### src/rtl/mult_share_pkg.sv
// Shared helpers for the multiplier-sharing arbiter: ID width and product width derivation.
package mult_share_pkg;

  function automatic int unsigned clog2(input int unsigned n);
    int unsigned r;
    r = 0;
    while ((64'd1 << r) < 64'(n)) r++;
    return (r == 0) ? 1 : r;
  endfunction

  function automatic int unsigned id_width(input int unsigned num_req);
    return clog2(num_req);
  endfunction

  function automatic int unsigned prod_width(input int unsigned width_a,
                                             input int unsigned width_b);
    return width_a + width_b;
  endfunction

endpackage

### src/rtl/normal_multiplier.sv
// Combinational unsigned shift-add multiplier, full-width product.
module normal_multiplier
  import mult_share_pkg::*;
#(
  parameter int unsigned WIDTH_A = 8,
  parameter int unsigned WIDTH_B = 8
) (
  input  logic [WIDTH_A-1:0]                        a_i,
  input  logic [WIDTH_B-1:0]                        b_i,
  output logic [prod_width(WIDTH_A, WIDTH_B)-1:0]   m_o
);

  localparam int unsigned PW = prod_width(WIDTH_A, WIDTH_B);

  logic [PW-1:0] acc;

  always_comb begin
    acc = '0;
    for (int unsigned i = 0; i < WIDTH_B; i++) begin
      if (b_i[i]) acc = acc + (PW'(a_i) << i);
    end
    m_o = acc;
  end

endmodule

### src/rtl/rr_arbiter.sv
// Round-robin arbiter: grants the first valid request at or above the pointer, wrapping.
module rr_arbiter
  import mult_share_pkg::*;
#(
  parameter int unsigned NUM_REQ = 4
) (
  input  logic               clk_i,
  input  logic               rst_ni,
  input  logic               en_i,
  input  logic [NUM_REQ-1:0] req_i,
  output logic [NUM_REQ-1:0] gnt_o
);

  localparam int unsigned IdW = id_width(NUM_REQ);

  logic [IdW-1:0] ptr_q, ptr_d;
  logic [IdW-1:0] sel;
  logic           found;
  int unsigned    idx;

  always_comb begin
    gnt_o = '0;
    ptr_d = ptr_q;
    found = 1'b0;
    idx   = 0;
    sel   = '0;
    if (en_i) begin
      for (int unsigned off = 0; off < NUM_REQ; off++) begin
        idx = 32'(ptr_q) + off;
        if (idx >= NUM_REQ) idx = idx - NUM_REQ;
        sel = IdW'(idx);
        if (!found && req_i[sel]) begin
          found      = 1'b1;
          gnt_o[sel] = 1'b1;
          ptr_d      = (idx == NUM_REQ - 1) ? '0 : IdW'(idx + 1);
        end
      end
    end
  end

  always_ff @(posedge clk_i or negedge rst_ni) begin
    if (!rst_ni) begin
      ptr_q <= '0;
    end else begin
      ptr_q <= ptr_d;
    end
  end

endmodule

### src/rtl/mult_share_arbiter.sv
// Shares one multiplier among NUM_REQ requesters; results are broadcast tagged with the
// requester ID after LATENCY enabled cycles.
module mult_share_arbiter
  import mult_share_pkg::*;
#(
  parameter int unsigned WIDTH_A = 8,
  parameter int unsigned WIDTH_B = 8,
  parameter int unsigned NUM_REQ = 4,
  parameter int unsigned LATENCY = 2
) (
  input  logic                                    clk_i,
  input  logic                                    rst_ni,
  input  logic                                    en_i,
  input  logic [NUM_REQ-1:0]                      req_valid_i,
  output logic [NUM_REQ-1:0]                      req_ready_o,
  input  logic [NUM_REQ*WIDTH_A-1:0]              req_a_i,
  input  logic [NUM_REQ*WIDTH_B-1:0]              req_b_i,
  output logic                                    res_valid_o,
  output logic [id_width(NUM_REQ)-1:0]            res_id_o,
  output logic [prod_width(WIDTH_A, WIDTH_B)-1:0] res_m_o,
  output logic                                    busy_o
);

  localparam int unsigned ID_W = id_width(NUM_REQ);
  localparam int unsigned PW   = prod_width(WIDTH_A, WIDTH_B);
  localparam int unsigned NStg = (LATENCY > 1) ? LATENCY - 1 : 1;

  logic [NUM_REQ-1:0] gnt;
  logic [ID_W-1:0]    gnt_id;
  logic [WIDTH_A-1:0] gnt_a;
  logic [WIDTH_B-1:0] gnt_b;

  logic               s0_valid_q;
  logic [ID_W-1:0]    s0_id_q;
  logic [WIDTH_A-1:0] s0_a_q;
  logic [WIDTH_B-1:0] s0_b_q;
  logic [PW-1:0]      mul_m;

  logic               last_valid;
  logic [ID_W-1:0]    last_id;
  logic [PW-1:0]      last_m;
  logic               stg_busy;

  logic [ID_W-1:0]    hold_id_q;
  logic [PW-1:0]      hold_m_q;

  rr_arbiter #(
    .NUM_REQ(NUM_REQ)
  ) u_arb (
    .clk_i (clk_i),
    .rst_ni(rst_ni),
    .en_i  (en_i),
    .req_i (req_valid_i),
    .gnt_o (gnt)
  );

  assign req_ready_o = gnt;

  // Grant is one-hot or zero, so a priority-free encode/mux is sufficient.
  always_comb begin
    gnt_id = '0;
    gnt_a  = '0;
    gnt_b  = '0;
    for (int unsigned i = 0; i < NUM_REQ; i++) begin
      if (gnt[i]) begin
        gnt_id = ID_W'(i);
        gnt_a  = req_a_i[i*WIDTH_A +: WIDTH_A];
        gnt_b  = req_b_i[i*WIDTH_B +: WIDTH_B];
      end
    end
  end

  always_ff @(posedge clk_i or negedge rst_ni) begin
    if (!rst_ni) begin
      s0_valid_q <= 1'b0;
      s0_id_q    <= '0;
      s0_a_q     <= '0;
      s0_b_q     <= '0;
    end else if (en_i) begin
      s0_valid_q <= |gnt;
      if (|gnt) begin
        s0_id_q <= gnt_id;
        s0_a_q  <= gnt_a;
        s0_b_q  <= gnt_b;
      end
    end
  end

  normal_multiplier #(
    .WIDTH_A(WIDTH_A),
    .WIDTH_B(WIDTH_B)
  ) u_mul (
    .a_i(s0_a_q),
    .b_i(s0_b_q),
    .m_o(mul_m)
  );

  if (LATENCY > 1) begin : g_pipe
    logic [NStg-1:0] pv_q;
    logic [ID_W-1:0] pid_q [NStg];
    logic [PW-1:0]   pm_q  [NStg];

    always_ff @(posedge clk_i or negedge rst_ni) begin
      if (!rst_ni) begin
        pv_q <= '0;
        for (int k = 0; k < NStg; k++) begin
          pid_q[k] <= '0;
          pm_q[k]  <= '0;
        end
      end else if (en_i) begin
        pv_q[0] <= s0_valid_q;
        if (s0_valid_q) begin
          pid_q[0] <= s0_id_q;
          pm_q[0]  <= mul_m;
        end
        for (int k = 1; k < NStg; k++) begin
          pv_q[k] <= pv_q[k-1];
          if (pv_q[k-1]) begin
            pid_q[k] <= pid_q[k-1];
            pm_q[k]  <= pm_q[k-1];
          end
        end
      end
    end

    assign last_valid = pv_q[NStg-1];
    assign last_id    = pid_q[NStg-1];
    assign last_m     = pm_q[NStg-1];
    assign stg_busy   = |pv_q;
  end else begin : g_direct
    assign last_valid = s0_valid_q;
    assign last_id    = s0_id_q;
    assign last_m     = mul_m;
    assign stg_busy   = 1'b0;
  end

  assign res_valid_o = last_valid & en_i;

  // Remember the last presented result so the bus is stable between strobes and stalls.
  always_ff @(posedge clk_i or negedge rst_ni) begin
    if (!rst_ni) begin
      hold_id_q <= '0;
      hold_m_q  <= '0;
    end else if (res_valid_o) begin
      hold_id_q <= last_id;
      hold_m_q  <= last_m;
    end
  end

  assign res_id_o = res_valid_o ? last_id : hold_id_q;
  assign res_m_o  = res_valid_o ? last_m : hold_m_q;
  assign busy_o   = s0_valid_q | stg_busy;

endmodule
### config.mk
export PLATFORM = ihp-sg13g2
export DESIGN_NAME = mult_share_arbiter
export DESIGN_NICKNAME = d
export VERILOG_FILES = /design/src/rtl/mult_share_pkg.sv /design/src/rtl/normal_multiplier.sv /design/src/rtl/rr_arbiter.sv /design/src/rtl/mult_share_arbiter.sv
export SDC_FILE = /design/constraint.sdc
export NUM_CORES = 1
export LEC_CHECK = 0
export BUFFER_PORTS_ARGS = -buffer_cell sg13g2_buf_2
export CORE_ASPECT_RATIO = 1.1
export CORE_UTILIZATION = 35
export CTS_CLUSTER_DIAMETER = 80
export DETAILED_ROUTE_END_ITERATION = 6
export HOLD_SLACK_MARGIN = 0.03
export SLEW_MARGIN = 20
export SYNTH_ARGS = -nofsm -noshare
export SYNTH_HDL_FRONTEND = slang
export SYNTH_SLANG_ARGS = --single-unit
### constraint.sdc
create_clock -name clk_i -period 9.2 [get_ports clk_i]
set_clock_uncertainty 0.2 [all_clocks]
set_input_delay 1.38 -clock clk_i [delete_from_list [all_inputs] [get_ports clk_i]]
set_output_delay 1.38 -clock clk_i [all_outputs]
set_load 0.02 [all_outputs]
==> results.py, run 1 <==
metrics = {
    "flow_run": {
        "maxCapViolations": 0,
    },
    "floorplan": {
        "ios": 95,
        "core_um2": 41400,
        "initial_core_util_pct": 35.7,
        "die_area_um2": 57800,
        "die_width_um": 231,
        "tapCellCount": 0,
        "rows": 56,
        "die_h_um": 250,
    },
    "sta": {
        "finalHoldViolCount": 0,
        "setup_viol": 0,
        "period_share_pct": 66.9,
        "drv_slew": 0,
        "period_minus_slack_ns": 6.16,
        "tns_ns": 0,
        "rsz0062_at_grt": "false",
        "max_freq_mhz": 162,
        "fanout_violations": 1,
        "worstMarginPinSlew_ns": 0.560,
        "timing.slew.headroom_pct": 77.7,
    },
    "route": {
        "vias_per_cell": 6.96,
        "vias": 9272,
        "drt_first_iter_violations": 679,
        "post-route-drc-count": 0,
        "post_drt_wl_per_cell_um": 25.8,
        "antenna_left": 0,
        "drt_first_pass_iters": 5,
        "totalWireLength_mm": 34.3,
    },
    "min_path": {
        "hold_end": "g_pipe.pm_q[10]",
        "hold_start": "g_pipe.pm_q[10]",
        "worstHoldPathType": "reg -> reg",
        "whs_path_depth": 2,
    },
    "place": {
        "port_buffers": 94,
        "place_inst": 1310,
        "place.gp.congestion": 0.630,
        "post-dp-hpwl_mm": 28.3,
    },
    "worst_setup_path": {
        "crit_fanout": 8,
        "critPathSlowestCell": "xnor2_1",
        "startpoint_type": "flip-flop",
        "timing.rr.end": "g_pipe.pm_q[14]",
        "worst-endpoint-arrival_ns": 6.12,
        "regToRegSetupSlack_ns": 3.04,
        "regToRegStartpoint": "s0_a_q[0]",
        "endpoint_kind": "flip-flop",
        "path_class": "reg -> reg",
        "crit_top_cell": "a221oi_1",
        "worstRegToRegCells": 29,
        "crit_required_ns": 9.16,
        "cp_slowest_stage_delay_ns": 0.37,
    },
    "yosys": {
        "syn_avg_cell_area_um2": 11.9,
        "synth_cell_types": 40,
        "synth_top_area_share_pct": 19.3,
        "synth-warning-count": 1,
        "synth_top_area_cell": "dfrbpq_1",
        "mappedNetlistNets": 1311,
        "syn-cell-area_um2": 14800,
        "synth_flop_cell": "dfrbpq_1",
        "ys_ff_latch": 58,
        "seq_area_frac_synth_pct": 19.3,
        "netlist_top_cells_area": "dfrbpq_1 (19%), nand2_1 (9.0%), mux2_1 (7.3%), o21ai_1 (6.2%), buf_1 (5.3%)",
        "synthCells": 1240,
    },
    "clocking": {
        "clock-sinks": 58,
        "worst_skew_pair.late_latency_ns": 0.29,
        "cts_tree": "done",
        "h-tree-depth": 4,
        "cts-root-buf": "buf_8",
        "cts_buffer_depth": 2,
        "hold_buffers": 0,
        "post_cts_resized": 0,
        "cts_inserted_buffers": 17,
        "cts_setup_buffers": 0,
        "clk_pin_slew_ns": 0.03,
    },
    "global_route": {
        "grt_pass1_vias": 8863,
        "grt_use_total_pct": 7.71,
        "overflow": 0,
        "antenna_found_initial": 0,
        "grt_first_pass_wirelength_mm": 55.0,
        "grt_max_degree": 17,
    },
    "finish": {
        "area_growth_pct": 8.02,
        "drive_gt1_share_pct": 9.75,
        "diodes": 0,
        "nNetsFinal": 1400,
        "stdcell_count": 1333,
    },
    "status": {
        "status": "complete, but fails checks",
        "violations": "max-fanout violations",
    },
}
==> metrics by stage <==
step                instance area, µm²  utilization [%]  worst slack, ns  hold WS (ns)
global placement                 15200             36.7             3.25        0.0721
detailed placement               15200             36.7             3.14        0.0778
finish                           15900             38.5             3.04        0.0820
CTS                              15900             38.5             3.10        0.0859
floorplan                        14800                -             4.30        0.0621
global route                     15900             38.5             2.47         0.103
==> metal layers <==
metal	wire, µm	global-route usage (%)
Metal5	9	0
Metal4	1630	0.184
Metal3	15700	12.4
Metal2	17000	19.1
==> synthesized netlist by cell type, drive strengths merged, types with 10 or more instances <==
| master | count |
|---|---|
| and4 | 20 |
| nand2b | 19 |
| a21oi | 65 |
| o21ai | 101 |
| nand3 | 44 |
| a22oi | 42 |
| mux2 | 59 |
| nor2 | 105 |
| xnor2 | 34 |
| a221oi | 32 |
| or4 | 12 |
| nand2 | 184 |
| dfrbpq | 58 |
| buf | 143 |
| nor4 | 27 |
| inv | 34 |
| nor3 | 48 |
| a21o | 41 |
| or2 | 18 |
| and2 | 28 |
| nand3b | 10 |
| and3 | 23 |
| nand4 | 68 |
==> worst max-delay path by stage <==
stage,cells after the start,slack (ns),end,from
global placement,29,3.25,g_pipe.pm_q[15],s0_a_q[0]
floorplan,29,4.30,g_pipe.pm_q[14],s0_a_q[1]
CTS,29,3.10,g_pipe.pm_q[14],s0_a_q[0]
finish,29,3.04,g_pipe.pm_q[14],s0_a_q[0]
global route,29,2.47,g_pipe.pm_q[15],s0_a_q[3]
detailed placement,29,3.14,g_pipe.pm_q[14],s0_a_q[0]
==> final cells by class <==
type                    count  area (µm²)
inverters                  34         196
multi-input cells        1005       10400
fillers                  2751       25400
flip-flops and latches     58        2840
repair buffers            213        1720
clock inverters             6        32.7
clock buffers              17         749
==> cells by family after synthesis <==
group / count (synthesis) / share of synthesized area, %
flip-flops: 58 / 19.3
XOR/XNOR: 43 / 4.23
buffers and inverters: 177 / 10.2
multiplexers: 61 / 7.77
AND/OR/NAND/NOR: 620 / 38.4
AO/OA/AOI/OAI: 281 / 20.1
==> critical path: cells and delay by family (launching register included) <==
kind	cells	cell delay, ns
DFF	1	0.19
xor gates and xnor gates	3	0.97
muxes	2	0.40
buffers and inverters	3	0.48
AOI/OAI and AO/OA	12	1.93
and+or+nand+nor	9	1.82
==> layout by cell type, fill, tap and decap left out, types with 9 or more instances in the layout <==
cell type	Yosys	layout
dfrbpq_1	58	58
and4_1	20	20
a21oi_1	62	62
buf_2	21	94
xor2_1	9	9
nand4_1	68	68
or2_1	18	18
or4_1	12	12
o21ai_1	101	101
and2_1	28	28
nand3_1	44	44
and3_1	22	22
xnor2_1	34	34
a22oi_1	42	42
nor3_1	45	45
a221oi_1	32	32
buf_16	1	16
nand3b_1	10	10
inv_1	30	36
nand2_1	183	183
nor2_1	103	103
a21o_1	40	40
buf_1	107	119
mux2_1	59	59
nor4_1	23	23
nand2b_1	19	19
==> state kept, by name, summed over array words and instances (netlist names) <==
signal        flops
g_pipe.pid_q      2
g_pipe.pm_q      16
g_pipe.pv_q       1
hold_id_q         2
hold_m_q         16
s0_a_q            8
s0_b_q            8
s0_id_q           2
s0_valid_q        1
u_arb.ptr_q       2
Power of run 1 is left out: the tool's default activity adds up to more than one toggle a clock period on the data nets, which glitch-free logic cannot reach.
==> inputs of run 2 (changes only) <==
--- a/config.mk
+++ b/config.mk
@@ -5,6 +5,7 @@
 export SDC_FILE = /design/constraint.sdc
 export NUM_CORES = 1
 export LEC_CHECK = 0
+export ABC_AREA = 1
 export BUFFER_PORTS_ARGS = -buffer_cell sg13g2_buf_2
 export CORE_ASPECT_RATIO = 1.1
 export CORE_UTILIZATION = 35
==> constraint.sdc (replaced) <==
create_clock -name clk_i -period 5.72 [get_ports clk_i]
set_clock_uncertainty 0.2 [all_clocks]
set_input_delay 0.858 -clock clk_i [delete_from_list [all_inputs] [get_ports clk_i]]
set_output_delay 0.858 -clock clk_i [all_outputs]
set_load 0.02 [all_outputs]
==> run 2 against run 1 <==
The flow still finishes with violations (max-fanout violations); sequential cell count did not move; first-iteration DRC count shrank 68%; worst setup slack worse by 1.9 ns; non-clock buffer count is 66 lower; synthesized cell count is 26% lower; wire length decreased by 31%; sequential share of layout area up 5.4 points; critical path depth up 19; fmax up 34%; highest routed layer is now Metal4; design area decreased by 23%.
==> results.py, run 2 <==
metrics = {
    "worst_setup_path": {
        "worst-endpoint-arrival_ns": 4.58,
        "timing.rr.end": "g_pipe.pm_q[14]",
        "path_class": "reg -> reg",
        "critPathSlowestCell": "dfrbpq_1",
        "path_buf_inv": 4,
        "crit_top_cell": "nand2_2",
        "cp_slowest_stage_delay_ns": 0.23,
        "endpoint_kind": "flip-flop",
        "regToRegStartpoint": "s0_b_q[0]",
        "cp_top_family": "simple AND/OR/NAND/NOR gates",
        "crit_required_ns": 5.69,
        "crit_fanout": 8,
        "startpoint_type": "flip-flop",
        "worstRegToRegCells": 48,
        "regToRegSetupSlack_ns": 1.12,
    },
    "place": {
        "place.gp.congestion": 0.528,
        "place_inst": 1021,
        "port_buffers": 94,
        "post-dp-hpwl_mm": 19.8,
    },
    "global_route": {
        "grt_first_pass_wirelength_mm": 37.2,
        "grt_pass1_vias": 6051,
        "antenna_found_initial": 0,
        "grt_use_total_pct": 6.95,
        "grt_max_degree": 17,
        "overflow": 0,
    },
    "yosys": {
        "synth_cell_types": 30,
        "mappedNetlistNets": 988,
        "syn-cell-area_um2": 11000,
        "synth_flop_cell": "dfrbpq_1",
        "synth_top_area_cell": "dfrbpq_1",
        "synth-simple-area-share_pct": 42.1,
        "synth-warning-count": 1,
        "seq_area_frac_synth_pct": 25.9,
        "synth.most_common_cell": "nand2_1",
        "synthTopCellsByCount": "nand2_1 (210), nand3_1 (152), nand2_2 (79)",
        "syn_avg_cell_area_um2": 12.0,
        "ys_ff_latch": 58,
        "synth_top_area_share_pct": 25.9,
        "synthCells": 917,
        "synthMuxAreaShare_pct": 2.15,
        "synth-compound-area-share_pct": 13.8,
        "netlist_top_cells_area": "dfrbpq_1 (26%), nand2_1 (14%), nand3_1 (13%), nand2_2 (7.8%), a21oi_1 (4.3%)",
        "synth_comb_area_leader": "simple AND/OR/NAND/NOR gates",
        "synth-xor-area-share_pct": 3.70,
    },
    "sta": {
        "worstMarginPinSlew_ns": 0.307,
        "fanout_violations": 1,
        "setup_viol": 0,
        "rsz0062_at_grt": "false",
        "max_freq_mhz": 217,
        "period_share_pct": 80.5,
        "finalHoldViolCount": 0,
        "tns_ns": 0,
        "drv_slew": 0,
        "timing.slew.headroom_pct": 87.7,
        "period_minus_slack_ns": 4.60,
    },
    "clocking": {
        "cts_tree": "done",
        "worst_skew_pair.late_latency_ns": 0.29,
        "cts-root-buf": "buf_8",
        "post_cts_resized": 0,
        "cts_setup_buffers": 0,
        "h-tree-depth": 4,
        "clock-sinks": 58,
        "cts_buffer_depth": 2,
        "cts_inserted_buffers": 17,
        "clk_pin_slew_ns": 0.03,
        "hold_buffers": 0,
    },
    "finish": {
        "stdcell_count": 1044,
        "final_common_cell": "nand2_1",
        "mostFrequentLayoutCells": "nand2_1 (210), nand3_1 (152), buf_2 (94)",
        "diodes": 0,
        "drive_gt1_share_pct": 23.1,
        "area_growth_pct": 11.2,
        "nNetsFinal": 1111,
        "top_regs": "g_pipe.pm_q: 16 flops, hold_m_q: 16 flops",
    },
    "route": {
        "post-route-drc-count": 0,
        "wl_metal3_mm": 9.97,
        "top_layer": "Metal4",
        "wl_metal4_um": 344,
        "antenna_left": 0,
        "post_drt_wl_per_cell_um": 22.8,
        "wl_metal2_mm": 13.4,
        "totalWireLength_mm": 23.8,
        "drt_first_pass_iters": 4,
        "drt_first_iter_violations": 220,
        "vias": 6147,
        "vias_per_cell": 5.89,
    },
    "floorplan": {
        "core_um2": 30600,
        "ios": 95,
        "die_width_um": 204,
        "tapCellCount": 0,
        "die_area_um2": 45000,
        "rows": 48,
        "die_h_um": 221,
        "initial_core_util_pct": 35.9,
    },
    "min_path": {
        "hold_end": "hold_m_q[9]",
        "whs_path_depth": 2,
        "hold_start": "hold_m_q[9]",
        "worstHoldPathType": "reg -> reg",
    },
    "flow_run": {
        "maxCapViolations": 0,
    },
    "status": {
        "status": "complete, but fails checks",
        "violations": "max-fanout violations",
    },
}
[run 2: final cells by class]
cell class | count | area (µm²)
flip-flops and latches | 58 | 2840
multi-input cells | 723 | 6790
clock buffers | 17 | 749
inverters | 93 | 564
repair buffers | 147 | 1240
fillers | 2014 | 18400
clock inverters | 6 | 32.7
[run 2: metrics by stage]
| step | area, µm² | utilization (%) | worst slack, ns | hold slack (ns) |
|---|---|---|---|---|
| after floorplan | 11000 | - | 1.86 | 0.0676 |
| after global placement | 11400 | 37.4 | 1.24 | 0.0862 |
| after detailed placement | 11400 | 37.4 | 1.17 | 0.0916 |
| after CTS | 12200 | 40.0 | 1.15 | 0.0995 |
| after global routing | 12200 | 40.0 | 0.604 | 0.115 |
| final | 12200 | 40.0 | 1.12 | 0.102 |
[run 2: cells by family (layout without fill, tap and decap cells)]
logic type,Yosys count,count (layout)
AOI/OAI and AO/OA,142,142
and+or+nand+nor,540,540
buffers and inverters,136,263
xor gates and xnor gates,28,28
DFF,58,58
muxes,13,13
[run 2: worst max path at each step]
stage	cells past startpoint	slack, ns	to	start
after detailed placement	45	1.17	g_pipe.pm_q[14]	s0_b_q[0]
final	48	1.12	g_pipe.pm_q[14]	s0_b_q[0]
after CTS	45	1.15	g_pipe.pm_q[14]	s0_b_q[0]
after global routing	48	0.60	g_pipe.pm_q[14]	s0_b_q[0]
after floorplan	42	1.86	g_pipe.pm_q[14]	s0_a_q[3]
after global placement	45	1.24	g_pipe.pm_q[14]	s0_a_q[2]
[run 2: tightest hold or removal path: stages (launching register included)]
cell	delay (ns)
dfrbpq_1	0.16
nand2_1	0.04
o21ai_1	0.06
[run 2: layer usage]
layer | global-route usage (%) | up-vias
Metal5 | 0 | -
Metal4 | 0 | 0
Metal3 | 10.8 | 81
Metal2 | 17.7 | 2761
Metal1 | - | 3305
Power of run 2 is left out for the same reason.
==> inputs of run 3 (changes only) <==
==> constraint.sdc (replaced) <==
create_clock -name clk_i -period 3.69 [get_ports clk_i]
set_clock_uncertainty 0.2 [all_clocks]
set_input_delay 0.5535 -clock clk_i [delete_from_list [all_inputs] [get_ports clk_i]]
set_output_delay 0.5535 -clock clk_i [all_outputs]
set_load 0.02 [all_outputs]
==> run 3 against run 2 <==
The run ends with max-fanout violations, negative setup slack unresolved; core utilization rose by 6.4 points; worst setup slack got worse by 1.8 ns; design area rose by 16%; hold slack got worse by 0.00077 ns; clock-buffer cell count up 9; sequential cell count stayed put; non-clock buffer count increased by 223; largest cell class unchanged.
==> results.py, run 3 (same netlist as run 2, synthesis figures left out) <==
metrics = {
    "status": {
        "status": "complete, but fails checks",
        "violations": "max-fanout violations, negative setup slack",
    },
    "finish": {
        "area_growth_pct": 28.9,
        "final_common_cell": "buf_1",
        "nNetsFinal": 1334,
        "top_regs": "g_pipe.pm_q: 16 flops, hold_m_q: 16 flops",
        "fillCellCount": 1981,
        "mostFrequentLayoutCells": "buf_1 (269), nand2_1 (182), nand3_1 (152)",
        "drive_gt1_share_pct": 24.2,
        "diodes": 0,
    },
    "route": {
        "vias": 6902,
        "wl_metal2_mm": 15.2,
        "antenna_left": 0,
        "wl_metal4_mm": 1.00,
        "drt_first_pass_iters": 5,
        "vias_per_cell": 5.41,
        "drt_first_iter_violations": 243,
        "wl_metal3_mm": 10.6,
        "totalWireLength_mm": 26.7,
        "post_drt_wl_per_cell_um": 21.0,
        "post-route-drc-count": 0,
    },
    "worst_setup_path": {
        "critPathSlowestCell": "dfrbpq_2",
        "cp_slowest_stage_delay_ns": 0.22,
        "crit_fanout": 5,
        "path_class": "reg -> reg",
        "worstRegToRegCells": 43,
        "crit_path_start": "s0_a_q[2]",
        "endpoint_kind": "flip-flop",
        "startpoint_type": "flip-flop",
        "crit_top_cell": "nand2_2",
        "worst-endpoint-arrival_ns": 4.35,
        "crit_required_ns": 3.67,
        "regToRegSetupSlack_ns": -0.69,
        "cp_top_family": "simple AND/OR/NAND/NOR gates",
        "regToRegStartpoint": "s0_a_q[2]",
        "path_buf_inv": 5,
        "timing.rr.end": "g_pipe.pm_q[14]",
    },
    "sta": {
        "drv_slew": 0,
        "period_share_pct": 119,
        "timing.slew.headroom_pct": 89.8,
        "fanout_violations": 1,
        "setup_viol": 8,
        "finalHoldViolCount": 0,
        "period_minus_slack_ns": 4.38,
        "worstMarginPinSlew_ns": 0.255,
        "max_freq_mhz": 229,
        "finalWorstSetupSlack_ns": -0.686,
        "rsz0062_at_grt": "true",
        "whs_ns": 0.101,
    },
    "flow_run": {
        "maxCapViolations": 0,
    },
    "floorplan": {
        "die_width_um": 204,
        "die_area_um2": 45000,
        "tapCellCount": 0,
        "initial_core_util_pct": 35.9,
        "die_h_um": 221,
        "ios": 95,
        "core_um2": 30600,
        "rows": 48,
    },
    "clocking": {
        "cts_inserted_buffers": 17,
        "worst_skew_pair.late_latency_ns": 0.30,
        "h-tree-depth": 4,
        "clock-sinks": 58,
        "cts_buffer_depth": 2,
        "clk_pin_slew_ns": 0.03,
        "cts-root-buf": "buf_8",
        "cts_tree": "done",
    },
    "min_path": {
        "whs_path_depth": 2,
        "hold_start": "hold_m_q[8]",
        "worstHoldPathType": "reg -> reg",
        "hold_end": "hold_m_q[8]",
    },
    "place": {
        "port_buffers": 94,
        "post-dp-hpwl_mm": 21.7,
        "place.gp.congestion": 0.527,
    },
    "global_route": {
        "grt_first_pass_wirelength_mm": 41.5,
        "antenna_found_initial": 0,
        "grt_use_total_pct": 7.78,
        "grt_pass1_vias": 6650,
        "overflow": 0,
        "grt_max_degree": 17,
    },
}
## run 3: cell count changes in the layout (fill, tap and decap cells not counted), moves of 4 or more
cell | before | now
a21oi_1 | 52 | 45
buf_2 | 94 | 107
nor2_2 | 8 | 15
buf_1 | 53 | 269
dfrbpq_1 | 58 | 54
nand2_2 | 79 | 107
nand2_1 | 210 | 182
nor2_1 | 41 | 34
dfrbpq_2 | 0 | 4
a21oi_2 | 19 | 26
## run 3: layout make-up
| cell class | count | area [µm²] | area share, % |
|---|---|---|---|
| multi-input combinational | 723 | 6970 | 49.2 |
| clock buffer | 26 | 815 | 5.75 |
| clock inverter | 6 | 32.7 | 0.231 |
| timing repair buffer | 370 | 2930 | 20.7 |
| sequential | 58 | 2850 | 20.1 |
| inverter | 93 | 568 | 4.01 |
## run 3: how the worst max path moves through the flow
| stage | endpoint | depth (start not counted) |
|---|---|---|
| 6_report | g_pipe.pm_q[14] | 43 |
| 5_1_grt | g_pipe.pm_q[15] | 43 |
| 4_1_cts | g_pipe.pm_q[14] | 44 |
| 3_5_place_dp | g_pipe.pm_q[14] | 52 |
| 3_3_place_gp | g_pipe.pm_q[14] | 47 |
| 2_1_floorplan | g_pipe.pm_q[14] | 42 |
## run 3: what timing repair did
item / in CTS / in global routing
gates resized for setup: 19 / 38
setup buffers: 26 / 25
endpoints found under the setup margin: 8 / 9
pin swaps: 23 / 38
hold buffers: 0 / 0
## run 3: routing by layer
layer / global-route usage [%] / share of wire [%]
Metal5: 0 / 0
Metal4: 0.0599 / 3.8
Metal3: 11.5 / 40
Metal2: 20.6 / 57
## run 3: tightest hold or removal path, cell delays in order (launching register included)
cell,delay [ns]
dfrbpq_1,0.17
nand2_1,0.04
o21ai_1,0.05
## run 3: stage by stage
stage,std cells,TNS [ns],setup WS (ns),util [%],instance area [µm²]
floorplan,917,-0.307,-0.123,-,11000
global placement,1196,-2.92,-0.528,41.6,12700
detailed placement,1196,-3.41,-0.601,41.6,12700
CTS,1254,-2.51,-0.483,45.3,13900
global route,1276,-6.71,-0.998,46.3,14200
finish,1276,-3.97,-0.686,46.3,14200
Power of run 3 is left out for the same reason.
